## src/rtl/coin_credit_acc.sv

```systemverilog
// coin_credit_acc: coin acceptor and credit accumulator for the vending datapath.
// Validates coins against three denominations and keeps a saturation-guarded
// credit register. Purchases deduct the price. On cancel the credit is returned
// as a greedy sequence of coins over a valid/ready handshake.
module coin_credit_acc #(
    parameter int COIN_W     = 4,
    parameter int CREDIT_W   = 8,
    parameter int MAX_CREDIT = 99,
    parameter int DENOM_LO   = 1,
    parameter int DENOM_MID  = 5,
    parameter int DENOM_HI   = 10,
    parameter int CNT_W      = 8
) (
    input  logic                clk,
    input  logic                rst_n,
    input  logic                coin_strobe,
    input  logic [COIN_W-1:0]   coin_value,
    input  logic                buy_req,
    input  logic [CREDIT_W-1:0] price,
    input  logic                cancel,
    input  logic                refund_ready,
    output logic [CREDIT_W-1:0] credit,
    output logic                coin_accept,
    output logic                coin_reject,
    output logic                vend,
    output logic                buy_fail,
    output logic                refund_valid,
    output logic [COIN_W-1:0]   refund_coin,
    output logic                refund_done,
    output logic [CNT_W-1:0]    cnt_lo,
    output logic [CNT_W-1:0]    cnt_mid,
    output logic [CNT_W-1:0]    cnt_hi
);

    typedef enum logic {
        ST_IDLE   = 1'b0,
        ST_REFUND = 1'b1
    } state_t;

    // Wide enough that credit + coin never wraps, whichever bus is wider.
    localparam int SUM_W = ((CREDIT_W > COIN_W) ? CREDIT_W : COIN_W) + 1;

    localparam logic [COIN_W-1:0] LO_C  = COIN_W'(DENOM_LO);
    localparam logic [COIN_W-1:0] MID_C = COIN_W'(DENOM_MID);
    localparam logic [COIN_W-1:0] HI_C  = COIN_W'(DENOM_HI);
    localparam logic [SUM_W-1:0]  MAX_S = SUM_W'(MAX_CREDIT);

    // Counter increment that sticks at all-ones instead of wrapping.
    function automatic logic [CNT_W-1:0] sat_inc(input logic [CNT_W-1:0] c);
        return (&c) ? c : c + 1'b1;
    endfunction

    // Largest denomination not exceeding the remaining credit (greedy refund).
    function automatic logic [COIN_W-1:0] pick_coin(input logic [CREDIT_W-1:0] cr);
        logic [SUM_W-1:0] cr_w;
        cr_w = SUM_W'(cr);
        if (cr_w >= SUM_W'(HI_C)) begin
            return HI_C;
        end else if (cr_w >= SUM_W'(MID_C)) begin
            return MID_C;
        end
        return LO_C;
    endfunction

    function automatic logic is_legal(input logic [COIN_W-1:0] v);
        return (v == LO_C) || (v == MID_C) || (v == HI_C);
    endfunction

    state_t                state_q,        state_d;
    logic [CREDIT_W-1:0]   credit_q,       credit_d;
    logic                  coin_accept_q,  coin_accept_d;
    logic                  coin_reject_q,  coin_reject_d;
    logic                  vend_q,         vend_d;
    logic                  buy_fail_q,     buy_fail_d;
    logic                  refund_valid_q, refund_valid_d;
    logic [COIN_W-1:0]     refund_coin_q,  refund_coin_d;
    logic                  refund_done_q,  refund_done_d;
    logic [CNT_W-1:0]      cnt_lo_q,       cnt_lo_d;
    logic [CNT_W-1:0]      cnt_mid_q,      cnt_mid_d;
    logic [CNT_W-1:0]      cnt_hi_q,       cnt_hi_d;

    logic [SUM_W-1:0]      coin_sum;
    logic [CREDIT_W-1:0]   refund_rem;

    assign coin_sum   = SUM_W'(credit_q) + SUM_W'(coin_value);
    assign refund_rem = credit_q - CREDIT_W'(refund_coin_q);

    // Next-state and next-output logic for both FSM states.
    always_comb begin
        state_d        = state_q;
        credit_d       = credit_q;
        coin_accept_d  = 1'b0;
        coin_reject_d  = 1'b0;
        vend_d         = 1'b0;
        buy_fail_d     = 1'b0;
        refund_valid_d = refund_valid_q;
        refund_coin_d  = refund_coin_q;
        refund_done_d  = 1'b0;
        cnt_lo_d       = cnt_lo_q;
        cnt_mid_d      = cnt_mid_q;
        cnt_hi_d       = cnt_hi_q;

        case (state_q)
            ST_IDLE: begin
                if (cancel) begin
                    // Lower-priority requests in the same cycle are refused.
                    coin_reject_d = coin_strobe;
                    buy_fail_d    = buy_req;
                    if (credit_q == '0) begin
                        refund_done_d = 1'b1;
                    end else begin
                        state_d        = ST_REFUND;
                        refund_valid_d = 1'b1;
                        refund_coin_d  = pick_coin(credit_q);
                    end
                end else if (buy_req) begin
                    coin_reject_d = coin_strobe;
                    if (credit_q >= price) begin
                        credit_d = credit_q - price;
                        vend_d   = 1'b1;
                    end else begin
                        buy_fail_d = 1'b1;
                    end
                end else if (coin_strobe) begin
                    if (is_legal(coin_value) && (coin_sum <= MAX_S)) begin
                        credit_d      = coin_sum[CREDIT_W-1:0];
                        coin_accept_d = 1'b1;
                        if (coin_value == LO_C) begin
                            cnt_lo_d = sat_inc(cnt_lo_q);
                        end else if (coin_value == MID_C) begin
                            cnt_mid_d = sat_inc(cnt_mid_q);
                        end else begin
                            cnt_hi_d = sat_inc(cnt_hi_q);
                        end
                    end else begin
                        coin_reject_d = 1'b1;
                    end
                end
            end

            ST_REFUND: begin
                // While returning coins every new request is refused; cancel is moot.
                coin_reject_d = coin_strobe;
                buy_fail_d    = buy_req;
                if (refund_valid_q && refund_ready) begin
                    credit_d = refund_rem;
                    if (refund_rem == '0) begin
                        state_d        = ST_IDLE;
                        refund_valid_d = 1'b0;
                        refund_coin_d  = '0;
                        refund_done_d  = 1'b1;
                    end else begin
                        refund_coin_d = pick_coin(refund_rem);
                    end
                end
            end

            default: begin
                state_d        = ST_IDLE;
                refund_valid_d = 1'b0;
                refund_coin_d  = '0;
            end
        endcase
    end

    // State and registered outputs; reset clears everything asynchronously.
    always_ff @(posedge clk or negedge rst_n) begin
        if (!rst_n) begin
            state_q        <= ST_IDLE;
            credit_q       <= '0;
            coin_accept_q  <= 1'b0;
            coin_reject_q  <= 1'b0;
            vend_q         <= 1'b0;
            buy_fail_q     <= 1'b0;
            refund_valid_q <= 1'b0;
            refund_coin_q  <= '0;
            refund_done_q  <= 1'b0;
            cnt_lo_q       <= '0;
            cnt_mid_q      <= '0;
            cnt_hi_q       <= '0;
        end else begin
            state_q        <= state_d;
            credit_q       <= credit_d;
            coin_accept_q  <= coin_accept_d;
            coin_reject_q  <= coin_reject_d;
            vend_q         <= vend_d;
            buy_fail_q     <= buy_fail_d;
            refund_valid_q <= refund_valid_d;
            refund_coin_q  <= refund_coin_d;
            refund_done_q  <= refund_done_d;
            cnt_lo_q       <= cnt_lo_d;
            cnt_mid_q      <= cnt_mid_d;
            cnt_hi_q       <= cnt_hi_d;
        end
    end

    assign credit       = credit_q;
    assign coin_accept  = coin_accept_q;
    assign coin_reject  = coin_reject_q;
    assign vend         = vend_q;
    assign buy_fail     = buy_fail_q;
    assign refund_valid = refund_valid_q;
    assign refund_coin  = refund_coin_q;
    assign refund_done  = refund_done_q;
    assign cnt_lo       = cnt_lo_q;
    assign cnt_mid      = cnt_mid_q;
    assign cnt_hi       = cnt_hi_q;

endmodule

```

## config.mk

```make
export PLATFORM = ihp-sg13g2
export DESIGN_NAME = coin_credit_acc
export DESIGN_NICKNAME = d
export VERILOG_FILES = /design/src/rtl/coin_credit_acc.sv
export SDC_FILE = /design/constraint.sdc
export NUM_CORES = 1
export LEC_CHECK = 0
export ABC_AREA = 1
export CORE_MARGIN = 20
export CORE_UTILIZATION = 55
export DETAILED_ROUTE_END_ITERATION = 7
export DONT_BUFFER_PORTS = 1
export GPL_ROUTABILITY_DRIVEN = 0
export GPL_TIMING_DRIVEN = 0
export PLACE_DENSITY = 0.72
export SLEW_MARGIN = 20
export SYNTH_ARGS = -nofsm -noshare
export SYNTH_HDL_FRONTEND = slang
export SYNTH_SLANG_ARGS = --single-unit
```

## constraint.sdc

```tcl
create_clock -name clk -period 2.3 [get_ports clk]
set_clock_uncertainty 0.15 [all_clocks]
set_input_delay 0.23 -clock clk [delete_from_list [all_inputs] [get_ports clk]]
set_output_delay 0.23 -clock clk [all_outputs]
set_load 0.005 [all_outputs]
```

==> results.md, run 1 <==
| Result | Value | Unit |
|:---|:---|:---|
| Skew-Pair Late Insertion Delay | 0.24 | ns |
| Final Max Tran Viols | 0 | - |
| Worst hold path class | in -> reg | - |
| Metal2 wire length | 5340 | um |
| Unrepaired setup endpoints after global routing | no | - |
| Endpoint arrival time on the critical path | 2.06 | ns |
| Number of top-level pins | 60 | - |
| Pwr per Cell Area | 263 | mW/mm2 |
| Cell chosen for the clock root | sg13g2_buf_4 | - |
| Most common library cells after synthesis | sg13g2_nand2_1 (80), sg13g2_dfrbpq_1 (42), sg13g2_o21ai_1 (39), sg13g2_inv_1 (36), sg13g2_xnor2_1 (28) | - |
| Worst Setup Path Type | reg -> reg | - |
| Vias post-DR | 2404 | - |
| MaxCap Viol Count | 0 | - |
| Net count of the mapped netlist | 382 | - |
| Core area | 0.00862 | mm2 |
| Horizontal die dimension | 135 | um |
| Crit path time final | 2.10 | ns |
| Capturing instance or port of the critical path | cnt_lo[3] | - |
| Aggregate global-route resource usage | 7.25 | % |
| Tapcell Cnt | 0 | - |
| Final global-route overflow total | 0 | - |
| Metal4 layer wire length in the routed design | 137 | um |
| Die boundary height | 135 | um |
| Least-Margin Pin Slew | 0.260 | ns |
| Inserted Clock Buffers | 9 | - |
| Max Clock Freq | 0.476 | GHz |
| Worst slew margin relative to its limit | 89.6 | % |
| Max-fanout violation count | 0 | - |
| Total negative slack for setup checks | 0 | ns |
| Die outline area | 0.0183 | mm2 |
| Routed wire length per instance | 24.4 | um |
| Initial DRT Pass Iterations | 4 | - |
| Final number of hold-violating endpoints | 0 | - |
| Share of Yosys cell area claimed by the top area cell type | 41.2 | % |
| Startpoint of the lowest-slack register-to-register path | credit[2] | - |
| Number of violations reported at the end of detailed-routing iteration 0 | 159 | - |
| Leakage component of the power | 229 | nW |
| Final period utilization | 91.3 | % |
| Most frequent cell after synthesis | sg13g2_nand2_1 | - |
| First-pass GRT wire length | 14600 | um |
| CTS sink cnt | 42 | - |
| Syn-to-layout area delta | 7.59 | % |
| Number of antenna cells inserted | 0 | - |
| Number of antenna violations at the first check in global routing | 0 | - |
| Antenna Nets Post-Route | 0 | - |
| Clock tree from TritonCTS | done | - |
| Total power draw | 1.41 | mW |
| Worst VDD drop | 1.35 | mV |
| Worst r2r dst | cnt_lo[3] | - |
| Number of global-route vias before repair | 2260 | - |
| Layout cell share with drive strength beyond 1 | 10.1 | % |
| Yosys synthesis warning count | 1 | - |
| Number of placement rows | 24 | - |
| Setup slack of the worst register-to-register path | 0.20 | ns |
| Initial core utilization | 57.9 | % |
| Sequential-to-total area share from yosys stat | 41.2 | % |
| H-tree depth | 3 | - |
| Dpl hpwl | 7390 | um |
| Top_reg_cell synth | sg13g2_dfrbpq_1 | - |
| Clock slew at the register clock pins of the worst setup and hold paths | 0.05 | ns |
| Cell variety after synth | 26 | - |
| DRC violation count after routing | 0 | - |
| Total length of routed Metal3 wires | 4220 | um |
| Kind of end point of the critical path | register | - |
| Synth Instances | 364 | - |
| Worst Path Required | 2.26 | ns |
| Cell count of the worst reg-to-reg path | 15 | - |
| Final wirelength | 9700 | um |
| Worst-case clock buffer depth | 2 | - |
| Leading cell types by total area after synthesis | sg13g2_dfrbpq_1 (41%), sg13g2_nand2_1 (12%), sg13g2_xnor2_1 (8.1%), sg13g2_o21ai_1 (7.1%), sg13g2_a21oi_1 (4.2%) | - |
| Final setup viols | 0 | - |
| Count of port buffers added during placement | 0 | - |
| Largest net degree at the start of global routing | 37 | - |
| Run status | complete, no violations | - |
| Layout net count | 412 | - |
| Maximum net fanout on the critical path | 8 | - |
| Flop and latch count out of synthesis | 42 | - |
| Area of the mapped netlist | 0.00499 | mm2 |
| Vias per cell | 6.04 | - |
| Average cell area after synthesis | 13.7 | um2 |
| Worst setup path startpoint | credit[2] | - |
| Kind of start point of the critical path | register | - |
| Post-synth top area cell | sg13g2_dfrbpq_1 | - |
## power by group
| part | total, mW | internal [mW] | switching, mW |
|---|---|---|---|
| combinational | 0.110 | 0.0429 | 0.0672 |
| sequential | 0.975 | 0.968 | 0.00648 |
| clock | 0.326 | 0.152 | 0.174 |
| total | 1.41 | 1.16 | 0.248 |
## worst min path at each step
stage	slack [ns]	cells after the start	from	endpoint
after floorplan	0.13	1	cnt_hi[4]	cnt_hi[4]
after global placement	0.15	1	buy_req	coin_accept
after detailed placement	0.15	1	buy_req	coin_accept
after CTS	0.002	3	coin_value[2]	cnt_lo[7]
after global routing	0.007	3	cancel	cnt_hi[7]
final	0.007	3	cancel	cnt_hi[7]
## stage by stage
step | util (%) | hold slack [ns] | setup slack [ns] | instance area [um2] | instances
after global routing | 62.3 | 0.00674 | 0.0166 | 5370 | 398
after floorplan | - | 0.126 | 0.627 | 4990 | 364
after global placement | 57.9 | 0.149 | 0.377 | 4990 | 364
final | 62.3 | 0.00674 | 0.200 | 5370 | 398
after detailed placement | 58.3 | 0.148 | 0.138 | 5030 | 369
after CTS | 61.4 | 0.00212 | 0.107 | 5290 | 390
## cells in the final DEF, fill, tap and decap left out, drive strengths merged
cell / synthesis / final
nor2: 22 / 22
inv: 39 / 45
dlygate4sd3: 0 / 8
nand3: 17 / 17
nand3b: 2 / 2
dfrbpq: 42 / 42
xor2: 13 / 13
nor4: 2 / 2
xnor2: 28 / 28
a22oi: 7 / 7
nand2b: 6 / 6
nor2b: 12 / 12
buf: 9 / 29
o21ai: 39 / 39
nand4: 3 / 3
a21oi: 23 / 23
nand2: 93 / 93
nor3: 7 / 7
## metal layers
metal	vias up	GRT usage, %	share of wire (%)
Metal1	1277	-	-
Metal2	1089	18.4	55
Metal3	38	11.4	43
Metal4	0	0	1.4
Metal5	-	0	0
## final cells by class
cell class,count,area (um2)
Clock inverter,6,32.7
Sequential cell,42,2060
Timing Repair Buffer,19,210
Fill cell,452,3250
Multi-Input combinational cell,274,2600
Buffer,9,112
Clock buffer,9,131
Inverter,39,223
## state kept, by name (all words and copies together), names as in the netlist
signal and flops:
coin_accept 1, refund_coin 3, refund_valid 1, cnt_lo 8, refund_done 1, buy_fail 1
coin_reject 1, cnt_hi 8, state_q 1, cnt_mid 8, credit 8, vend 1
## worst max-delay path, cell delays in order, from the launching register on
cell and delay [ns]:
sg13g2_dfrbpq_1 0.28, sg13g2_xor2_1 0.19, sg13g2_nand2_1 0.09, sg13g2_nand2_2 0.05
sg13g2_nand2_2 0.05, sg13g2_nand2_2 0.06, sg13g2_nand3_1 0.13, sg13g2_nand2_2 0.08
sg13g2_nor2_2 0.04, sg13g2_nand2_2 0.03, sg13g2_nand2_2 0.07, sg13g2_nor3_2 0.20
sg13g2_buf_8 0.13, sg13g2_buf_1 0.16, sg13g2_nand3_1 0.15, sg13g2_xnor2_1 0.12
## timing repair
item	CTS	global route
hold endpoints to repair	39	1
resized for setup	0	3
setup buffers	0	1
hold buffers	6	2
endpoints found under the setup margin	0	14
## logic make-up (layout without fill, tap and decap cells)
kind of cell | count (synthesis) | after routing | share of synthesized area (%)
AOI/OAI and AO/OA | 69 | 69 | 12.8
xor gates and xnor gates | 41 | 41 | 11.9
buffers and inverters | 48 | 82 | 6.69
DFF | 42 | 42 | 41.2
and+or+nand+nor | 164 | 164 | 27.4
Power figures use the tool's default switching activity.
==> inputs of run 2 (changes only) <==
- CORE_UTILIZATION: 55 -> 60
- PLACE_DENSITY: 0.72 -> 0.78
- clock period: 2.3 -> 2.6 ns (I/O delays scaled with it)
==> results.md, run 2 (synthesis results as in run 1) <==
| Result | Value | Unit |
|:---|:---|:---|
| Final wirelength | 9740 | um |
| Dpl hpwl | 7420 | um |
| Syn-to-layout area delta | 7.59 | % |
| Worst-case clock buffer depth | 2 | - |
| Endpoint arrival time on the critical path | 2.12 | ns |
| Skew-Pair Late Insertion Delay | 0.23 | ns |
| CTS sink cnt | 42 | - |
| Most frequent cells in the layout | sg13g2_nand2_1 (80), sg13g2_inv_1 (42), sg13g2_dfrbpq_1 (42), sg13g2_o21ai_1 (39), sg13g2_xnor2_1 (28) | - |
| Total negative slack for setup checks | 0 | ns |
| Layout net count | 409 | - |
| Final period utilization | 83.2 | % |
| Worst setup path startpoint | credit[1] | - |
| H-tree depth | 3 | - |
| Maximum net fanout on the critical path | 8 | - |
| First-pass GRT wire length | 15200 | um |
| Die boundary height | 131 | um |
| Cell chosen for the clock root | sg13g2_buf_4 | - |
| Post-CTS setup buffer count | 0 | - |
| Largest net degree at the start of global routing | 32 | - |
| Pwr per Cell Area | 232 | mW/mm2 |
| Number of antenna cells inserted | 0 | - |
| Max-fanout violation count | 2 | - |
| Routed wire length per instance | 24.7 | um |
| MaxCap Viol Count | 0 | - |
| Unrepaired setup endpoints after global routing | no | - |
| Worst hold path class | in -> reg | - |
| Aggregate global-route resource usage | 7.90 | % |
| Seq. cell area | 0.00206 | mm2 |
| Worst slack, placed | 0.453 | ns |
| Worst r2r dst | cnt_lo[0] | - |
| Capturing instance or port of the critical path | cnt_lo[0] | - |
| Setup slack of the worst register-to-register path | 0.44 | ns |
| Clock slew at the register clock pins of the worst setup and hold paths | 0.05 | ns |
| Most common library cell in the layout ignoring fill and taps | sg13g2_nand2_1 | - |
| Count of port buffers added during placement | 0 | - |
| Least-Margin Pin Slew | 0.398 | ns |
| Number of global-route vias before repair | 2307 | - |
| Clock tree from TritonCTS | done | - |
| Leakage component of the power | 188 | nW |
| Combined area of the multi-input logic cells | 0.00260 | mm2 |
| DRC violation count after routing | 0 | - |
| Die outline area | 0.0172 | mm2 |
| Initial core utilization | 63.3 | % |
| Number of antenna violations at the first check in global routing | 0 | - |
| Filler Cell Count | 377 | - |
| Kind of end point of the critical path | register | - |
| Initial DRT Pass Iterations | 4 | - |
| Final Max Tran Viols | 0 | - |
| Worst Path Required | 2.56 | ns |
| Number of violations reported at the end of detailed-routing iteration 0 | 139 | - |
| Inserted Clock Buffers | 9 | - |
| Max Clock Freq | 0.462 | GHz |
| Vias per cell | 6.09 | - |
| Worst Setup Path Type | reg -> reg | - |
| Cell count of the worst reg-to-reg path | 16 | - |
| Core area | 0.00789 | mm2 |
| Run status | finished, violations left | - |
| Horizontal die dimension | 131 | um |
| Worst VDD drop | 2.31 | mV |
| Kind of start point of the critical path | register | - |
| Number of top-level pins | 60 | - |
| Crit path time final | 2.16 | ns |
| Final global-route overflow total | 0 | - |
| Final number of hold-violating endpoints | 0 | - |
| Number of placement rows | 23 | - |
| Antenna Nets Post-Route | 0 | - |
| Worst Setup Slack, final | 0.437 | ns |
| Layout cell share with drive strength beyond 1 | 9.37 | % |
| Violations in the final reports | fanout limit | - |
| Startpoint of the lowest-slack register-to-register path | credit[1] | - |
| Post-CTS resize count | 0 | - |
| Tapcell Cnt | 0 | - |
| Vias post-DR | 2405 | - |
| Final setup viols | 0 | - |
| Worst slew margin relative to its limit | 84.1 | % |
[run 2: worst min-delay path by stage]
stage | startpoint | endpoint | slack, ns | depth (start not counted)
after CTS | rst_n | cnt_mid[2] | 0.002 | 0
final | buy_req | coin_reject | 0.02 | 2
after global placement | cnt_lo[3] | cnt_lo[3] | 0.15 | 1
after detailed placement | cnt_lo[3] | cnt_lo[3] | 0.15 | 1
after floorplan | cnt_hi[4] | cnt_hi[4] | 0.13 | 1
after global routing | buy_req | coin_reject | 0.008 | 2
[run 2: layer usage]
layer	vias up	GRT usage, %	wire (um)
Metal5	-	0	0
Metal4	0	0.271	385
Metal3	64	11.9	4130
Metal2	1075	20.6	5230
Metal1	1266	-	-
[run 2: area by class of cell]
cell class | instances | area share (%)
inverters | 39 | 4.12
flip-flops and latches | 42 | 38.3
clock buffers | 9 | 2.43
repair buffers | 16 | 4.02
clock inverters | 6 | 0.608
multi-input cells | 274 | 48.4
plain buffers | 9 | 2.09
[run 2: where the power goes]
group | total, mW | switching (mW) | internal, mW
sequential | 0.862 | 0.00569 | 0.857
clock | 0.283 | 0.149 | 0.134
combinational | 0.0991 | 0.0585 | 0.0406
[run 2: critical path, cell delays in order, from the launching register on]
cell and delay [ns]:
sg13g2_dfrbpq_1 0.31, sg13g2_nor2_2 0.09, sg13g2_o21ai_1 0.14, sg13g2_nand2_1 0.09, sg13g2_nand2_2 0.06, sg13g2_nand2_2 0.06, sg13g2_nand2_2 0.06, sg13g2_nand3_1 0.13
sg13g2_nand2_2 0.08, sg13g2_nor2_2 0.04, sg13g2_nand2_2 0.03, sg13g2_nand2_2 0.07, sg13g2_nor3_2 0.19, sg13g2_buf_8 0.13, sg13g2_buf_1 0.16, sg13g2_nand2_2 0.14
sg13g2_xnor2_1 0.12
[run 2: stage by stage]
step | hold slack (ns) | instances | total power [mW] | util (%) | instance area (um2)
floorplan | 0.126 | 364 | 0.939 | - | 4990
global placement | 0.151 | 364 | 0.950 | 63.3 | 4990
detailed placement | 0.154 | 369 | 0.953 | 63.8 | 5030
CTS | 0.00191 | 393 | 1.25 | 67.7 | 5340
global route | 0.00784 | 395 | 1.29 | 68.1 | 5370
finish | 0.0178 | 395 | 1.24 | 68.1 | 5370
[run 2: what timing repair did]
action	CTS	global route
endpoints found under the setup margin	0	0
hold endpoints to repair	8	15
hold buffers	9	2
